==> src/rtl/bus_pkg.sv <==
// Shared types, constants and address decode for the CPU external-bus responders.
package bus_pkg;

  typedef enum logic [1:0] {
    T1 = 2'd0,
    T2 = 2'd1,
    T3 = 2'd2,
    T4 = 2'd3
  } t_phase_e;

  typedef enum logic [1:0] {
    S_IDLE,
    S_ADR,
    S_DATA,
    S_COMMIT
  } phase_state_e;

  typedef enum logic [1:0] {
    ACC_NONE,
    ACC_RD,
    ACC_WR
  } access_e;

  typedef struct packed {
    logic ram;
    logic ie;
  } hit_t;

  localparam logic [15:0] HRAM_BASE  = 16'hFF80;
  localparam int          HRAM_DEPTH = 127;
  localparam logic [15:0] IE_ADR     = 16'hFFFF;
  localparam logic [7:0]  OPEN_BUS   = 8'hFF;

  // IE wins if it ever overlaps the RAM window; ie_adr == 0 disables IE.
  function automatic hit_t decode_hit(input logic [15:0] adr, input logic [15:0] base,
                                      input int depth, input logic [15:0] ie_adr);
    hit_t h;
    int   a;
    int   b;
    a     = int'(adr);
    b     = int'(base);
    h.ie  = (ie_adr != 16'h0000) && (adr == ie_adr);
    h.ram = !h.ie && (a >= b) && (a < b + depth);
    return h;
  endfunction

endpackage

==> src/rtl/hram_array.sv <==
// Synchronous single-port byte RAM; a read in the same cycle as a write returns the old data.
module hram_array #(
  parameter int DEPTH = 127,
  parameter int IDX_W = 7
) (
  input  logic             clk,
  input  logic             en,
  input  logic             we,
  input  logic [IDX_W-1:0] addr,
  input  logic [7:0]       wdata,
  output logic [7:0]       rdata
);

  logic [7:0] mem [DEPTH];

  // NOTE: storage has no reset so it maps onto RAM macros; contents are undefined until written.
  always_ff @(posedge clk) begin
    if (en) begin
      if (we) mem[addr] <= wdata;
      rdata <= mem[addr];
    end
  end

endmodule

==> src/rtl/hram_bus_responder.sv <==
// High-RAM and IE responder: tracks the CPU T-state, serves reads/writes and flags protocol errors.
module hram_bus_responder
  import bus_pkg::*;
#(
  parameter logic [15:0] BASE   = HRAM_BASE,
  parameter int          DEPTH  = HRAM_DEPTH,
  parameter logic [15:0] IE_ADR = bus_pkg::IE_ADR
) (
  input  logic        clk,
  input  logic        nreset,
  input  logic [1:0]  t_phase,
  input  logic [15:0] cpu_adr,
  input  logic        cpu_rd,
  input  logic        cpu_wr,
  input  logic [7:0]  cpu_dout,
  output logic [7:0]  cpu_din,
  output logic        sel,
  output logic [4:0]  ie,
  output logic        err
);

  localparam int IDX_W = (DEPTH > 1) ? $clog2(DEPTH) : 1;

  phase_state_e     state_q, state_d;
  t_phase_e         ph;
  logic             phase_fault;
  hit_t             hit_now;
  access_e          acc_d, acc_q;
  logic             ie_sel_q;
  logic [IDX_W-1:0] idx_now, idx_q;
  logic             rd_edge, load_edge, commit_edge;
  logic             ram_en, ram_we;
  logic [7:0]       ram_q;

  assign ph      = t_phase_e'(t_phase);
  assign hit_now = decode_hit(cpu_adr, BASE, DEPTH, IE_ADR);
  assign idx_now = IDX_W'(cpu_adr - BASE);

  // NOTE: every always_comb output gets a default first so no path leaves it unassigned (no latch).
  always_comb begin
    acc_d = ACC_NONE;
    if ((hit_now.ram || hit_now.ie) && (cpu_rd ^ cpu_wr))
      acc_d = cpu_rd ? ACC_RD : ACC_WR;
  end

  // T1 always starts a new M-cycle; a T1 arriving mid-cycle is still an ordering error.
  always_comb begin
    state_d     = state_q;
    phase_fault = 1'b0;
    if (ph == T1) begin
      state_d     = S_ADR;
      phase_fault = (state_q != S_IDLE);
    end else begin
      unique case (state_q)
        S_IDLE:   state_d = S_IDLE;
        S_ADR:    begin state_d = (ph == T2) ? S_DATA   : S_IDLE; phase_fault = (ph != T2); end
        S_DATA:   begin state_d = (ph == T3) ? S_COMMIT : S_IDLE; phase_fault = (ph != T3); end
        S_COMMIT: begin state_d = S_IDLE;                          phase_fault = (ph != T4); end
        default:  state_d = S_IDLE;
      endcase
    end
  end

  // NOTE: sequential state uses non-blocking assignments so all registers update from pre-edge values.
  always_ff @(posedge clk or negedge nreset) begin
    if (!nreset) state_q <= S_IDLE;
    else         state_q <= state_d;
  end

  assign rd_edge     = (state_q == S_ADR)    && (ph == T2) && (acc_q == ACC_RD);
  assign load_edge   = (state_q == S_DATA)   && (ph == T3) && (acc_q == ACC_RD);
  assign commit_edge = (state_q == S_COMMIT) && (ph == T4) && (acc_q == ACC_WR);
  assign ram_en      = (rd_edge || commit_edge) && !ie_sel_q;
  assign ram_we      = commit_edge && !ie_sel_q;

  always_ff @(posedge clk or negedge nreset) begin
    if (!nreset) begin
      acc_q    <= ACC_NONE;
      ie_sel_q <= 1'b0;
      idx_q    <= '0;
      sel      <= 1'b0;
      cpu_din  <= OPEN_BUS;
      ie       <= '0;
      err      <= 1'b0;
    end else begin
      if (phase_fault) err <= 1'b1;
      if (ph == T1) begin
        acc_q    <= acc_d;
        ie_sel_q <= hit_now.ie;
        idx_q    <= idx_now;
        sel      <= 1'b0;
        cpu_din  <= OPEN_BUS;
        if (cpu_rd && cpu_wr) err <= 1'b1;
      end else if (phase_fault) begin
        acc_q   <= ACC_NONE;
        sel     <= 1'b0;
        cpu_din <= OPEN_BUS;
      end else begin
        if (rd_edge)   sel     <= 1'b1;
        if (load_edge) cpu_din <= ie_sel_q ? {3'b111, ie} : ram_q;
        if (commit_edge && ie_sel_q) ie <= cpu_dout[4:0];
      end
    end
  end

  hram_array #(
    .DEPTH(DEPTH),
    .IDX_W(IDX_W)
  ) u_ram (
    .clk  (clk),
    .en   (ram_en),
    .we   (ram_we),
    .addr (idx_q),
    .wdata(cpu_dout),
    .rdata(ram_q)
  );

endmodule

==> config.mk <==
export PLATFORM = ihp-sg13g2
export DESIGN_NAME = hram_bus_responder
export DESIGN_NICKNAME = d
export VERILOG_FILES = /design/src/rtl/bus_pkg.sv /design/src/rtl/hram_array.sv /design/src/rtl/hram_bus_responder.sv
export SDC_FILE = /design/constraint.sdc
export NUM_CORES = 1
export LEC_CHECK = 0
export BUFFER_PORTS_ARGS = -buffer_cell sg13g2_buf_2
export CAP_MARGIN = 30
export CORE_ASPECT_RATIO = 1.5
export CORE_MARGIN = 20
export CORE_UTILIZATION = 43
export DETAILED_ROUTE_END_ITERATION = 10
export PLACE_DENSITY_LB_ADDON = 0.3
export SYNTH_ARGS = -nofsm -noshare
export SYNTH_HDL_FRONTEND = slang
export SYNTH_SLANG_ARGS = --single-unit
==> constraint.sdc <==
create_clock -name clk -period 4.1 [get_ports clk]
set_input_delay 0.205 -clock clk [delete_from_list [all_inputs] [get_ports clk]]
set_output_delay 0.205 -clock clk [all_outputs]
set_load 0.05 [all_outputs]
==> Flow_metrics.wiki <==
{| class="wikitable"
! Metric !! Value
|-
| Synth Area per Inst || 24.2 sq um
|-
| Number of antenna violations at the first check in global routing || 0
|-
| Post-layout min period || 3.02 ns
|-
| Chip height || 606 um
|-
| DP Cell Count || 4812
|-
| Number of detailed-route iterations in the first pass || 5
|-
| Number of max-fanout violations in the final report || 1
|-
| Top achievable clock speed || 0.331 GHz
|-
| Vias || 33200
|-
| Area of combinational cells with multiple inputs || 0.0343 sq mm
|-
| Top-level I/O count || 45
|-
| Clock transition at path regs || 0.03 ns
|-
| Setup violators final || 0
|-
| Layout Area Growth over Synthesis || 14.8%
|-
| Remaining antenna violation count || 0
|-
| Distinct cell type count after synthesis || 37
|-
| Cts bufs inserted || 181
|-
| Post-detailed-placement half-perimeter wirelength || 160000 um
|-
| Peak supply drop || 5210 uV
|-
| Failing checks || max-fanout violations
|-
| Setup repair after global routing missed its margin || no
|-
| Top post-synthesis cells by count || sg13g2_mux2_1 (1198), sg13g2_dfrbpq_1 (1051), sg13g2_a22oi_1 (162)
|-
| Top cells by area in the synthesized netlist || sg13g2_dfrbpq_1 (56%), sg13g2_mux2_1 (24%), sg13g2_mux4_1 (3.2%)
|-
| Total wire length || 213000 um
|-
| Library cell occupying the most area in the post-synthesis netlist || sg13g2_dfrbpq_1
|-
| Period Utilization, post-route || 0.737
|-
| Area taken by flip-flops and latches || 0.0515 sq mm
|-
| Share of synthesized area spent on multiplexers || 0.269
|-
| Xor and xnor fraction of the mapped netlist area || 0
|-
| Number of tap cells inserted || 0
|-
| Core region area || 0.212 sq mm
|-
| Number of remaining DRC errors || 0
|-
| Power density relative to cell area || 240 mW/mm^2
|-
| Cell row count || 149
|-
| IO buf count || 44
|-
| Warnings from Yosys || 1
|-
| Total die area || 0.253 sq mm
|-
| Combinational family with the most area after synthesis || multiplexers
|-
| Worst Path Class, Setup || reg -> reg
|-
| Die width || 417 um
|-
| Most frequent cell after synthesis || sg13g2_mux2_1
|-
| Initial core utilization || 0.433
|-
| Sequential element share of the synthesized area || 0.560
|-
| Finished layout cell area || 0.106 sq mm
|-
| Fraction of final layout cells sized beyond drive strength 1 || 0.0578
|-
| Critical path launch point type || flip-flop
|-
| Synthesized cell area || 0.0919 sq mm
|-
| Clock insertion delay at the later pin of the skew report || 0.43 ns
|-
| Library cell used as clock root buffer || sg13g2_buf_16
|-
| Data arrival time of the worst path || 3.30 ns
|-
| Slew at the pin closest to its max-slew limit || 0.879 ns
|-
| Area post-placement || 0.0967 sq mm
|-
| Hold Fails Final Rpt || 0
|-
| Max Slew Vio Count || 0
|-
| Number of nets at the end of the flow || 5046
|-
| Count of buffers added by post-CTS timing repair for setup || 0
|-
| Relative slew margins || 0.649
|-
| Number of sinks handled by clock tree synthesis || 1051
|-
| Global route overflow || 0
|-
| Clock tree skew after final layout || 0.0241 ns
|-
| #FFs+latches synth || 1051
|-
| Fraction of synthesized cell area taken by the top area cell type || 0.560
|-
| GP Congestion || 0.513
|-
| Most instantiated flip-flop cell in the synthesis netlist || sg13g2_dfrbpq_1
|-
| Number of H-tree branching levels || 5
|-
| Type of destination of the critical path || flip-flop
|-
| Lkg Pwr || 7380 nW
|-
| Maximum buffer depth of the clock tree || 4
|-
| Fillers || 11311
|-
| Area share of and/or/nand/nor cells after synthesis || 0.0462
|-
| Iteration-0 DRC count of the detailed router || 2316
|-
| Largest net degree at the start of global routing || 17
|-
| Required time reported for the critical path endpoint || 4.38 ns
|-
| Critical path peak fanout || 8
|-
| GRT Total Usage || 0.107
|-
| Post-synthesis compound-gate area fraction || 0.0576
|-
| Setup TNS || 0 ns
|-
| Type of the worst min-delay path || in -> reg
|-
| Number of global-route vias before repair || 34274
|-
| Per-cell routed wire length || 42.4 um
|-
| Fin cells || 5019
|-
| Status || complete, but fails checks
|-
| Via-to-Cell Ratio || 6.61
|-
| Gate Count Post-Synth || 3798
|-
| Final core area utilization || 0.496
|-
| TritonCTS clock tree || done
|-
| Number of max-capacitance violations reported || 0
|-
| First-pass GRT wire length || 301000 um
|-
| Number of inserted diodes || 0
|}
-- area by class of cell --
type,instances,share of cell area
Tie cell,1024,0.0704
Timing Repair Buffer,475,0.0356
Clock buffer,186,0.0800
Multi-Input combinational cell,2260,0.325
Sequential cell,1051,0.488
Inverter,23,0.00120
-- timing repair --
action | in CTS | in global routing
endpoints found under the hold margin | 34 | 0
endpoints found under the setup margin | 0 | 0
resized for setup | 0 | 0
hold buffers | 21 | 0
-- per-layer routing --
metal / up-vias / routed length [um] / global-route usage
Metal5: - / 216 / 0
Metal3: 1040 / 87900 / 0.161
Metal2: 16086 / 114000 / 0.269
Metal4: 27 / 10900 / 0.00694
Metal1: 16047 / - / -
-- registers in the layout (all words and copies together), names as in the netlist --
name         count
ie_sel_q         1
ie               5
state_q          2
idx_q            7
acc_q            2
err              1
sel              1
u_ram.rdata      8
cpu_din          8
u_ram.mem     1016
-- kinds of logic (layout without fill, tap and decap cells) --
group,after synthesis,in the layout
compound gates,489,489
buf+inv,486,684
flops,1051,1051
simple gates,495,495
mux,1276,1276
other cells,1,1024
-- layout by cell type, fill, tap and decap left out, types with 27 or more instances in the layout --
cell type	n
sg13g2_dfrbpq_1	1051
sg13g2_mux2_1	1198
sg13g2_buf_1	390
sg13g2_nand2_2	32
sg13g2_a21oi_1	89
sg13g2_nand2_1	105
sg13g2_buf_2	63
sg13g2_tiehi	1024
sg13g2_mux4_1	78
sg13g2_and2_1	27
sg13g2_buf_16	186
sg13g2_a22oi_1	162
sg13g2_o21ai_1	130
sg13g2_nor2_1	148
sg13g2_a221oi_1	98
sg13g2_nand3_1	44
sg13g2_nand2b_1	47
-- report_power, final --
| part | switching (mW) | total, mW | internal [mW] |
|---|---|---|---|
| sequential | 0.0138 | 13.9 | 13.9 |
| combinational | 1.02 | 1.51 | 0.489 |
| clock | 3.27 | 9.88 | 6.60 |
| total | 4.30 | 25.3 | 21.0 |
-- worst paths after layout --
path                       slack (ns)              to  depth (start not counted)  startpoint
setup / recovery                 1.08  u_ram.rdata[7]                         11    idx_q[0]
hold / removal                    0.1             err                          4  t_phase[1]
setup reg to reg                 1.08  u_ram.rdata[7]                         11    idx_q[0]
hold reg to reg                  0.29      cpu_din[7]                          2  cpu_din[7]
max in group asynchronous        3.35        ie_sel_q                          3      nreset
min in group asynchronous        0.42        acc_q[0]                          2      nreset
-- worst max-delay path, stage by stage (launching register included) --
cell	delay [ns]
sg13g2_dfrbpq_1	0.29
sg13g2_buf_1	0.30
sg13g2_buf_1	0.27
sg13g2_buf_1	0.22
sg13g2_buf_1	0.21
sg13g2_buf_1	0.24
sg13g2_mux2_1	0.22
sg13g2_a221oi_1	0.13
sg13g2_a21o_1	0.21
sg13g2_nand4_1	0.23
sg13g2_nor3_1	0.40
sg13g2_a21oi_1	0.14
-- per-stage QoR --
step           power [mW]  hold slack, ns  setup WS (ns)
2_1_floorplan        15.1           0.272           2.68
3_3_place_gp         15.5           0.282           1.14
3_5_place_dp         15.5           0.287           1.14
4_1_cts              25.3         0.00854           1.09
5_1_grt              25.8          0.0117          0.928
6_report             25.3          0.0977           1.08
(Power assumes the default switching activity.)
